File: config.mk
export PLATFORM = ihp-sg13g2
export DESIGN_NAME = afu_ctrl_sequencer
export DESIGN_NICKNAME = d
export VERILOG_FILES = /design/src/rtl/afu_ctrl_sequencer.sv
export SDC_FILE = /design/constraint.sdc
export NUM_CORES = 1
export LEC_CHECK = 0
export BUFFER_PORTS_ARGS = -buffer_cell sg13g2_buf_2
export CORE_MARGIN = 18
export CORE_UTILIZATION = 46
export DETAILED_ROUTE_END_ITERATION = 10
export HOLD_SLACK_MARGIN = 0.12
export PLACE_DENSITY = 0.77
export SKIP_CTS_REPAIR_TIMING = 1
export SLEW_MARGIN = 25
export SYNTH_ARGS = -nofsm -noshare
export SYNTH_HDL_FRONTEND = slang
export SYNTH_SLANG_ARGS = --single-unit
File: constraint.sdc
create_clock -name clk -period 1.5 [get_ports clk]
set_input_delay 0.15 -clock clk [delete_from_list [all_inputs] [get_ports clk]]
set_output_delay 0.15 -clock clk [all_outputs]
set_load 0.005 [all_outputs]
File: src/rtl/afu_ctrl_sequencer.sv
// rtl/afu_ctrl_sequencer.sv - polls a host control word and launches/sequences run-engine passes
module afu_ctrl_sequencer #(
  parameter int unsigned POLL_DELAY = 64,
  parameter logic [15:0] CTRL_MDATA = 16'd3
) (
  input  logic        clk,
  input  logic        reset,
  input  logic        enable,
  input  logic [41:0] ctrl_addr,
  input  logic        rd_almfull,
  output logic        rd_req_valid,
  output logic [41:0] rd_req_addr,
  output logic [15:0] rd_req_mdata,
  input  logic        ctrl_ack,
  input  logic        ctrl_valid,
  input  logic [2:0]  ctrl_code,
  input  logic [41:0] ctrl_rd_addr,
  input  logic [41:0] ctrl_wr_addr,
  input  logic [31:0] ctrl_num_cls,
  output logic        run_start,
  output logic [41:0] run_rd_addr,
  output logic [41:0] run_wr_addr,
  output logic [31:0] run_num_cls,
  input  logic        run_done,
  output logic [2:0]  afu_state,
  output logic [31:0] runs_completed
);

  typedef enum logic [2:0] {
    S_IDLE = 3'd0,
    S_CTRL = 3'd1,
    S_RUN  = 3'd2,
    S_DONE = 3'd3
  } state_t;

  localparam logic [15:0] DELAY          = 16'(POLL_DELAY);
  localparam logic [2:0]  CODE_START_RUN = 3'd1;

  state_t      state;
  logic        pending;
  logic [15:0] timer;

  assign afu_state = state;

  always_ff @(posedge clk) begin
    if (reset) begin
      state          <= S_IDLE;
      pending        <= 1'b0;
      timer          <= '0;
      runs_completed <= '0;
      rd_req_valid   <= 1'b0;
      rd_req_addr    <= '0;
      rd_req_mdata   <= '0;
      run_start      <= 1'b0;
      run_rd_addr    <= '0;
      run_wr_addr    <= '0;
      run_num_cls    <= '0;
    end else begin
      rd_req_valid <= 1'b0;
      run_start    <= 1'b0;
      case (state)
        S_IDLE: begin
          if (enable) begin
            state   <= S_CTRL;
            timer   <= '0;
            pending <= 1'b0;
          end
        end
        S_CTRL: begin
          // An outstanding response must be drained even when the host disables us.
          if (pending && ctrl_ack) begin
            pending <= 1'b0;
            if (!enable) begin
              state <= S_IDLE;
            end else if (ctrl_valid && ctrl_code == CODE_START_RUN) begin
              run_rd_addr <= ctrl_rd_addr;
              run_wr_addr <= ctrl_wr_addr;
              run_num_cls <= ctrl_num_cls;
              if (ctrl_num_cls == '0) begin
                state <= S_DONE;
              end else begin
                state     <= S_RUN;
                run_start <= 1'b1;
              end
            end else begin
              timer <= DELAY;
            end
          end else if (!pending && !enable) begin
            state <= S_IDLE;
          end else if (!pending && timer == '0 && !rd_almfull) begin
            rd_req_valid <= 1'b1;
            rd_req_addr  <= ctrl_addr;
            rd_req_mdata <= CTRL_MDATA;
            pending      <= 1'b1;
          end else if (timer != '0) begin
            timer <= timer - 16'd1;
          end
        end
        S_RUN: begin
          // run_start is high only in the first RUN cycle, masking a same-cycle done.
          if (run_done && !run_start) begin
            state <= S_DONE;
          end
        end
        S_DONE: begin
          if (runs_completed != 32'hFFFF_FFFF) begin
            runs_completed <= runs_completed + 32'd1;
          end
          if (enable) begin
            state <= S_CTRL;
            timer <= DELAY;
          end else begin
            state <= S_IDLE;
          end
        end
        default: state <= S_IDLE;
      endcase
    end
  end

endmodule

* Word-level counts from Yosys, hierarchy flattened
Cells that the tools add are included.
** Cells by class
- Eq/ne operators :: 16
- Reduce and logical (&&, ||, !) cells :: 24
- Bitwise logic cells :: 5
- Add/sub/neg operators :: 2
- Muxes and demuxes :: 25
** Operators by type and width (number)
- $mux W16 :: 8
- $pmux W16 S3 :: 1
- $add A32 B1 Y32 const B :: 1
- $logic_not A32 Y1 :: 1
- $ne A32 B32 Y1 const B :: 1
- $ne A3 B3 Y1 const B :: 7
- $mux W3 :: 6
- $logic_not A16 Y1 :: 1
- $reduce_and A4 Y1 :: 4
- $reduce_bool A16 Y1 :: 1
- $sub A16 B1 Y16 const B :: 1
- $pmux W3 S4 :: 1
- $mux W1 :: 8
- $reduce_and A8 Y1 :: 1
- $eq A3 B1 Y1 const B :: 2
- $eq A3 B2 Y1 const B :: 2
- $logic_and A1 B1 Y1 :: 6
- $ne A2 B2 Y1 const B :: 3
- $not A1 Y1 :: 5
- $reduce_or A5 Y1 :: 1
- $logic_not A1 Y1 :: 4
- $ne A4 B4 Y1 const B :: 1
- $reduce_or A4 Y1 :: 1
- $logic_not A3 Y1 :: 1
- 4 further kinds :: 4
** Storage, ports and cells
- Word-level logic and storage cells :: 83
- Output and inout bits :: 211
- Flip-flop bits (word level) :: 213
- Bits of input ports :: 168

* Longest topological paths before layout
Gate-level depths: netlist (run 1).
- Depth after elaboration :: 7
- Depth in mapped cells :: 8
- Mapped depth without buffers :: 5

* Worst setup path before layout (run 1)
Ideal clock, no wire load.
- Path type :: register -> register
- Start :: register runs_completed[27]
- End :: register runs_completed[11]
- Cell stages (with the launch flop) :: 8
- Required time :: 1382 ps
- Buffers on the path :: 2
- Data arrival time :: 1268 ps
- Clock period less this slack :: 1386 ps
- Setup time :: 118 ps
- Path slack :: 114 ps
- Cell sequence :: dfrbpq_1 > and4_1 > buf_8 > nand4_1 > nor4_2 > buf_8 > nor3_2 > mux2_1
** On the way
- Longest elaborated chain between the ends :: 2
** RTL lines
- start: declaration :: RTL line 26 : output logic [31:0] runs_completed
- start signal: assignment :: RTL line 107 : runs_completed <= runs_completed + 32'd1;
- $ne A32 B32 Y1 :: RTL line 106 : if (runs_completed != 32'hFFFF_FFFF) begin
- $reduce_and A2 Y1 (no source line)
Every way passes these cells.
A chain may end at the register's enable or synchronous reset.

* Worst setup path in the final report (run 1)
- Start :: register timer[0]
- End :: register rd_req_addr[14]
** On the way
- Longest elaborated chain between the ends :: 4
** RTL lines
- start: declaration :: RTL line 41 : logic [15:0] timer;
- start signal: assignment :: RTL line 96 : timer <= timer - 16'd1;
- $logic_not A16 Y1 :: RTL line 90 : end else if (!pending && timer == '0 && !rd_almfull) begin
- $logic_and A1 B1 Y1 (2 in series) :: RTL line 90
- $reduce_and A4 Y1 (no source line)
- end signal: assignment :: RTL line 92 : rd_req_addr <= ctrl_addr;
- end: declaration :: RTL line 12 : output logic [41:0] rd_req_addr,
Every way passes these cells.

==> metrics.md, run 1 <==
| Metric | Value |
|---|---|
| Multiplexer share of the synthesized area | 0.0220 |
| Final Instance Area | 0.0281 mm^2 |
| Core Area | 0.0390 mm^2 |
| Clock Pin Slew Worst Setup and Hold Paths | 30 ps |
| Ports | 379 |
| Overflow after GRT | 0 |
| Layout Utilization | 0.721 |
| Total GRT Usage | 0.110 |
| Final WS setup | -15.5 ps |
| Most common cell after layout, fill and taps aside | buf_2 |
| Post-synthesis compound-gate area fraction | 0.108 |
| Req. time, crit path | 1660 ps |
| Worst Path Buf+Inv | 2 |
| Fmax achieved | 660 MHz |
| Residual DRC | 0 |
| Seq cells post-synth | 212 |
| Starting Density | 0.466 |
| Final hold vios | 0 |
| Main combinational cell family by area after synthesis | simple AND/OR/NAND/NOR gates |
| WL/cell | 29.1 um |
| Commonest non-fill, non-tap cells in the layout | 387 x buf_2, 338 x nand2_1, 212 x dfrbpq_1, 212 x tiehi, 184 x a21oi_1 |
| Netlist cell types | 33 |
| Slew HR | 0.856 |
| DR vias/cell | 5.68 |
| Share of post-route cells with drive strength above 1 | 0.242 |
| Diodes inserted | 0 |
| Hold WC Path Type | primary input to flip-flop |
| DRT antenna net count | 0 |
| Crit end category | flip-flop |
| Area delta synth->final | 54.5% |
| # clock sinks | 212 |
| Hold_ws | 219 ps |
| Syn Area/Cell | 16.4 um^2 |
| VDD IR max | 0.0165 V |
| GP Congestion | 0.574 |
| Root Driver | buf_8 |
| Detailed placement HPWL | 38800 um |
| Largest delay share family, worst path | simple AND/OR/NAND/NOR gates |
| Synth Instances | 1106 |
| RSZ-0062 raised after global routing | true |
| Most used DFF post-synth | dfrbpq_1 |
| Mapped Area | 0.0182 mm^2 |
| DIE WIDTH | 235 um |
| Violated checks | negative setup slack |
| Die Ht | 235 um |
| Sequential fraction of the synthesis area | 0.571 |
| Finished Layout Cells | 1963 |
| Vias in the first global route | 9898 |
| CTS tree | done |
| Final Total Pwr | 13.6 mW |
| Worst slack at placement | -33.9 ps |
| Critical path data arrival time | 1680 ps |
| Crit-path slowest cell | or4_1 |
| Crit path kind | flip-flop to flip-flop |
| Maximum buffer depth of the clock tree | 3 |
| Synth area leaders | dfrbpq_1 57%, nand2_1 13%, a21oi_1 9.2%, buf_1 3.2%, mux2_1 2.2% |
| Period utilization | 1.01 |
| Worst skew pair latency | 300 ps |
| Initial antenna violation count | 0 |
| Slew at the pin closest to its max-slew limit | 361 ps |
| Tmin final | 1520 ps |
| Yosys top cell by area | dfrbpq_1 |
| Post-Route WL | 57100 um |
| DRT Pass-1 Iters | 8 |
| Simple logic cell fraction of the synthesized area | 0.241 |
| Synth Warn # | 1 |
| XOR/XNOR Fraction of Synth Area | 0.00240 |
| Worst path cell trace | or4_1 > or4_1 > nor4_1 > buf_4 > buf_4 > nand2_1 > a21oi_1 |
| Critical path startpoint category | flip-flop |
| First-pass GRT wire length | 70400 um |
| Port buffer count | 363 |
| Initial DRC Count | 959 |
| Final Slew Violations | 0 |
| CTS Buf Count | 32 |
| PwrDens | 483 mW/mm^2 |
| Setup-failing EPs final | 3 |
| Rows | 52 |
| Largest net degree at the start of global routing | 9 |
| TNS Setup | -34.8 ps |
| Max-fanout violation count | 0 |
| Dpl cells | 1748 |
| Critical path peak fanout | 8 |
| Via count | 11200 |
| Placed cell areas | 0.0238 mm^2 |
| Die area | 0.0551 mm^2 |
| Pleak | 921 nW |
| Skew final | 7.08 ps |
| H-Tree Depth | 2 |
| Max incr delay on CP | 240 ps |
| Layout net count | 2131 |
| Max Cap Viol | 0 |
| N_taps | 0 |
| Status | finished with violations |
| Synth top area share | 0.571 |
-- power breakdown --
part	internal (mW)	switching, mW
clock network	2.95	1.67
logic	0.598	0.539
registers	7.77	0.0484
total	11.3	2.26
-- routing by layer --
| metal | up-vias | GRT usage | wire length, um |
|---|---|---|---|
| Metal5 | - | 0 | 16 |
| Metal4 | 6 | 0.000476 | 4320 |
| Metal3 | 568 | 0.174 | 22800 |
| Metal2 | 5212 | 0.275 | 29900 |
| Metal1 | 5366 | - | - |
-- kinds of logic after synthesis --
| group | count (synthesis) |
|---|---|
| AOI/OAI and AO/OA | 213 |
| other | 2 |
| muxes | 22 |
| buffers and inverters | 133 |
| xor gates and xnor gates | 3 |
| DFF | 212 |
| and+or+nand+nor | 521 |
-- registers in the layout (all words and copies together), names as in the netlist --
| register | cells |
|---|---|
| rd_req_addr | 42 |
| run_rd_addr | 42 |
| run_wr_addr | 42 |
| run_num_cls | 32 |
| runs_completed | 32 |
| timer | 16 |
| afu_state | 2 |
| pending | 1 |
| rd_req_mdata | 1 |
| rd_req_valid | 1 |
| run_start | 1 |
-- worst min-delay path, cell delays in order --
cell	delay (ps)
buf_2	50
or2_1	120
nor3_1	60
a21oi_1	70
nor2b_1	30
-- cell usage after synthesis, types with 3 or more instances --
library cell / n
nand4_1: 16
nor3_1: 39
or4_1: 7
mux2_1: 22
a21oi_1: 184
nor3_2: 3
buf_1: 81
and4_1: 9
and3_1: 5
nor4_1: 20
nor2_1: 25
or2_1: 4
nand2_1: 338
xor2_1: 3
o21ai_1: 24
and2_1: 8
dfrbpq_1: 212
buf_2: 19
a221oi_1: 3
or3_2: 9
inv_1: 30
buf_8: 3
nand3_1: 10
nand3b_1: 8
nor2b_1: 11
or3_1: 4
-- layout make-up --
class	instances	area [um^2]
Fill cell	1607	10900
Sequential cell	212	10400
Timing Repair Buffer	701	7640
Multi-Input combinational cell	759	6840
Tie cell	227	1650
Clock buffer	33	1390
Inverter	30	163
Clock inverter	1	10.9
-- final timing paths --
check                                                  start                            to  slack, ps  cells after the start
worst max-delay path                   timer[0]$_SDFFE_PP0P_  rd_req_addr[14]$_SDFFE_PP0P_        -20                      7
worst min-delay path                              rd_almfull          pending$_SDFFE_PP0P_        220                      5
worst max register to register         timer[0]$_SDFFE_PP0P_  rd_req_addr[14]$_SDFFE_PP0P_        -20                      7
worst min register to register  run_wr_addr[38]$_SDFFE_PP0P_  run_wr_addr[38]$_SDFFE_PP0P_        300                      2
Note: power is estimated with default switching activity, not from simulation.
==> run 2, diff against run 1 <==
SETUP_SLACK_MARGIN = 0.4   (was default)
==> run 2 against run 1 <==
First-iteration DRC count is 23% higher. Die area is the same. Cell count grew 2.9%. Core utilization is 9.2 points higher. Register-to-register slack hardly changed. The run still ends with negative setup slack unresolved. Worst hold slack worse by 26 ps. Clock power increased by 2%. Power is 3.3% higher. Count of clock-buffer cells in the layout unchanged.
==> metrics.md, run 2 (same netlist as run 1, synthesis figures left out) <==
| Metric | Value |
|---|---|
| Status | finished with violations |
| Violated checks | negative setup slack |
| Slew at the pin closest to its max-slew limit | 310 ps |
| Area delta synth->final | 74.3% |
| H-Tree Depth | 2 |
| Detailed placement HPWL | 37600 um |
| Die Ht | 235 um |
| Maximum buffer depth of the clock tree | 3 |
| Largest net degree at the start of global routing | 9 |
| Max Cap Viol | 0 |
| Largest registers | rd_req_addr x42, run_rd_addr x42, run_wr_addr x42 |
| Clock Pin Slew Worst Setup and Hold Paths | 30 ps |
| Final Slew Violations | 0 |
| Diodes inserted | 0 |
| Initial antenna violation count | 0 |
| Rows | 52 |
| Residual DRC | 0 |
| Ports | 379 |
| Critical path data arrival time | 1690 ps |
| DRT antenna net count | 0 |
| Worst path cell trace | or4_1 > or4_1 > buf_1 > buf_1 > nor4_2 > buf_2 > nor3_1 > mux2_1 |
| Hold WC Path Type | primary input to flip-flop |
| Worst slack at placement | -46.6 ps |
| Largest delay share family, worst path | simple AND/OR/NAND/NOR gates |
| Req. time, crit path | 1680 ps |
| Worst skew pair latency | 310 ps |
| GP Congestion | 0.541 |
| WL/cell | 33.8 um |
| Vias in the first global route | 9728 |
| Layout net count | 2187 |
| Crit end category | flip-flop |
| Total GRT Usage | 0.105 |
| # clock sinks | 212 |
| Starting Density | 0.466 |
| Setup-failing EPs final | 1 |
| N_taps | 0 |
| Critical path peak fanout | 5 |
| Crit path kind | flip-flop to flip-flop |
| DR vias/cell | 6.05 |
| Critical path startpoint category | flip-flop |
| Slew HR | 0.876 |
| Commonest non-fill, non-tap cells in the layout | 377 x buf_2, 212 x tiehi, 186 x dfrbpq_1 |
| Share of post-route cells with drive strength above 1 | 0.417 |
| Most common cell after layout, fill and taps aside | buf_2 |
| Pleak | 826 nW |
| Post-Route WL | 68200 um |
| CTS tree | done |
| Final WS setup | -7.42 ps |
| Root Driver | buf_8 |
| Period utilization | 1.00 |
| Final Total Pwr | 14.0 mW |
| Port buffer count | 363 |
| DIE WIDTH | 235 um |
| RSZ-0062 raised after global routing | true |
| Core Area | 0.0390 mm^2 |
| VDD IR max | 0.00959 V |
| Via count | 12200 |
| PwrDens | 443 mW/mm^2 |
| Fmax achieved | 663 MHz |
| CTS Buf Count | 32 |
| Crit-path slowest cell | or4_1 |
| Final hold vios | 0 |
| DRT Pass-1 Iters | 5 |
| First-pass GRT wire length | 68200 um |
| Initial DRC Count | 1182 |
| Max incr delay on CP | 230 ps |
| Die area | 0.0551 mm^2 |
| Tmin final | 1510 ps |
| Max-fanout violation count | 0 |
| Skew final | 14.4 ps |
| Worst Path Buf+Inv | 3 |
| Overflow after GRT | 0 |
[run 2: changes by cell type in the layout (fill, tap and decap cells not counted), moves of 24 or more]
cell	delta
a21oi_2	+110
nand2_1	-157
a21oi_1	-110
buf_16	+39
nand2_2	+157
buf_8	+24
dfrbpq_2	+26
dfrbpq_1	-26
[run 2: cell type report]
type                       count  area (um^2)
sequential                   212        10400
timing repair buffer         757         9820
multi-input combinational    759         8210
fill                        1186         7280
tie                          227         1650
clock buffer                  33         1390
inverter                      30          163
clock inverter                 1         10.9
[run 2: metrics by stage]
| step | utilization | TNS, ps | hold WS [ps] | instance area, um^2 | std cells |
|---|---|---|---|---|---|
| floorplan | - | 0 | 253 | 20500 | 1331 |
| detailed placement | 0.611 | -352 | 283 | 23800 | 1729 |
| finish | 0.813 | -7.42 | 193 | 31700 | 2019 |
| global route | 0.813 | -348 | 201 | 31700 | 2019 |
| CTS | 0.647 | -592 | -5.94 | 25200 | 1763 |
| global placement | 0.611 | 0 | 279 | 23800 | 1726 |
[run 2: worst reg2reg max path: cells and delay by family, from the launching register on]
family	cells	stage delay, ps
multiplexers	1	140
flip-flops	1	180
buffers and inverters	3	360
AND/OR/NAND/NOR	4	700
[run 2: path summary, 6_finish.rpt]
| kind | slack, ps | start | cells after the start | endpoint |
|---|---|---|---|---|
| setup / recovery | -7 | timer[1]$_SDFFE_PP0P_ | 8 | timer[4]$_SDFFE_PP0P_ |
| hold reg to reg | 290 | run_num_cls[14]$_SDFFE_PP0P_ | 2 | run_num_cls[14]$_SDFFE_PP0P_ |
| setup reg to reg | -7 | timer[1]$_SDFFE_PP0P_ | 8 | timer[4]$_SDFFE_PP0P_ |
| hold / removal | 190 | ctrl_ack | 4 | afu_state[0]$_SDFFE_PP0P_ |
[run 2: power by group]
group          total, mW  internal, mW  switching, mW
combinational       1.48         0.762          0.718
sequential          7.83          7.78         0.0532
clock               4.71          2.95           1.76
total               14.0          11.5           2.54
[run 2: routing by layer]
layer / part of all wire / up-vias / global-route usage / routed length (um)
Metal1: - / 5485 / - / -
Metal3: 0.39 / 735 / 0.166 / 26600
Metal2: 0.53 / 5985 / 0.265 / 36000
Metal5: 0.0029 / - / 0 / 201
Metal4: 0.078 / 16 / 0.00182 / 5360
==> run 3, diff against run 2 <==
BUFFER_PORTS_ARGS = default   (was -buffer_cell sg13g2_buf_2)
CORE_UTILIZATION = 47   (was 46)
DONT_BUFFER_PORTS = 1   (was default)
PLACE_DENSITY = 0.66   (was 0.77)
==> run 3 against run 2 <==
The flow finishes with violations (negative hold slack, max-fanout violations). Worst hold slack got worse by 230 ps. Via count decreased by 23%. Routed wire length decreased by 26%. Register-to-register slack improved by 70 ps. Combinational power fell by 24%. Cell count shrank 20%. Flip-flop and latch count unchanged. Global-route usage shrank 0.59 points. Clock power decreased by 3%. Count of clock-buffer cells in the layout unchanged. Sequential share of layout area increased by 6.2 points. Critical path type unchanged.
==> metrics.md, run 3 (same netlist as run 1, synthesis figures left out) <==
| Metric | Value |
|---|---|
| Status | finished with violations |
| Violated checks | negative hold slack, max-fanout violations |
| Final hold vios | 126 |
| Final WS setup | 61.9 ps |
| PwrDens | 510 mW/mm^2 |
| Residual DRC | 0 |
| DRT Pass-1 Iters | 5 |
| Area delta synth->final | 46.3% |
| Overflow after GRT | 0 |
| Total GRT Usage | 0.0995 |
| N_taps | 0 |
| GR Metal3 Demand/Resource | 0.157 |
| Max-fanout violation count | 2 |
| Critical path peak fanout | 8 |
| Rows | 51 |
| First-pass GRT wire length | 61900 um |
| Clock Pin Slew Worst Setup and Hold Paths | 30 ps |
| Core Area | 0.0378 mm^2 |
| Worst path cell trace | or4_1 > or4_1 > buf_4 > nor4_2 > buf_8 > buf_16 > buf_2 > nand2_1 > a21oi_1 |
| Starting Density | 0.480 |
| Hold WC Path Type | primary input to flip-flop |
| Largest net degree at the start of global routing | 208 |
| Grt Metal2 use | 0.250 |
| Root Driver | buf_8 |
| Dpl cells | 1360 |
| Diodes inserted | 0 |
| Die area | 0.0541 mm^2 |
| WL/cell | 31.4 um |
| Critical path startpoint category | flip-flop |
| Via count | 9436 |
| # clock sinks | 212 |
| Post-Route WL | 50600 um |
| DR vias/cell | 5.86 |
| RSZ-0062 raised after global routing | true |
| Max incr delay on CP | 210 ps |
| Most common cell after layout, fill and taps aside | nand2_1 |
| Slack of the worst reg-to-reg path | 60 ps |
| Initial DRC Count | 616 |
| Crit-path slowest cell | or4_1 |
| Pleak | 939 nW |
| Metal4 Use GR | 0.00217 |
| Tmin final | 1440 ps |
| Crit end category | flip-flop |
| Crit path kind | flip-flop to flip-flop |
| Largest registers | rd_req_addr x42, run_rd_addr x42, run_wr_addr x42 |
| Layout net count | 1779 |
| Vias in the first global route | 7962 |
| VDD IR max | 0.0186 V |
| Initial antenna violation count | 0 |
| Final Slew Violations | 0 |
| Detailed placement HPWL | 34100 um |
| Critical path data arrival time | 1600 ps |
| Port buffer count | 0 |
| Maximum buffer depth of the clock tree | 3 |
| GP Congestion | 0.578 |
| Slew HR | 0.756 |
| Slew at the pin closest to its max-slew limit | 612 ps |
| Finished Layout Cells | 1611 |
| DIE WIDTH | 233 um |
| Commonest non-fill, non-tap cells in the layout | 252 x nand2_1, 212 x tiehi, 197 x dfrbpq_1 |
| DRT antenna net count | 0 |
| Worst skew pair latency | 300 ps |
| Skew final | 9.04 ps |
| Die Ht | 233 um |
| Req. time, crit path | 1660 ps |
| H-Tree Depth | 2 |
| Crit-path most repeated cell | or4_1 |
| Busiest grt layer | Metal2 |
| Fmax achieved | 695 MHz |
| Setup-failing EPs final | 0 |
| Period utilization | 0.959 |
| Layout Utilization | 0.702 |
| Max Cap Viol | 0 |
| CTS tree | done |
| Worst slack at placement | -41.5 ps |
| Hold_ws | -42.1 ps |
| Share of post-route cells with drive strength above 1 | 0.179 |
| CTS Buf Count | 32 |
| Ports | 379 |
==> run 3: routing by layer <==
metal,routed length (um),up-vias
Metal1,-,4665
Metal5,15,-
Metal4,2040,2
Metal2,27300,4483
Metal3,21300,286
==> run 3: metrics by stage <==
| stage | cell area [um^2] | hold WS [ps] | setup TNS [ps] | power [mW] |
|---|---|---|---|---|
| after global routing | 26600 | -55.3 | -61.6 | 13.9 |
| final | 26600 | -42.1 | 0 | 13.6 |
| after global placement | 20500 | 257 | -16.2 | 8.45 |
| after floorplan | 20500 | 253 | 0 | 8.45 |
| after detailed placement | 20500 | 261 | -125 | 8.46 |
| after CTS | 21900 | -66.2 | -8.24 | 13.0 |
==> run 3: worst paths after layout <==
kind                                                   endpoint  cells after the start                         from
worst max-delay path                rd_req_addr[9]$_SDFFE_PP0P_                      9        timer[1]$_SDFFE_PP0P_
worst min-delay path            runs_completed[23]$_SDFFE_PP0P_                      1                        reset
worst max register to register      rd_req_addr[9]$_SDFFE_PP0P_                      9        timer[1]$_SDFFE_PP0P_
worst min register to register      rd_req_addr[3]$_SDFFE_PP0P_                      2  rd_req_addr[3]$_SDFFE_PP0P_
==> run 3: worst max-delay path, delay by kind of cell, from the launching register on <==
family | cells | cell delay (ps)
AND/OR/NAND/NOR | 4 | 630
AO/OA/AOI/OAI | 1 | 110
flip-flops | 1 | 190
buffers and inverters | 4 | 380
==> run 3: where the power goes <==
part           internal (mW)  switching [mW]  total (mW)
Clock                   2.95            1.65        4.59
Sequential              7.78          0.0565        7.83
Combinational          0.643           0.481        1.12
Total                   11.4            2.18        13.6
==> run 3: layout make-up <==
cell class / instances / area (um^2)
Timing Repair Buffer: 349 / 5620
Multi-Input combinational cell: 759 / 7350
Sequential cell: 212 / 10400
Clock buffer: 33 / 1390
Tie cell: 227 / 1650
Fill cell: 1596 / 11300
Inverter: 30 / 163
Clock inverter: 1 / 10.9
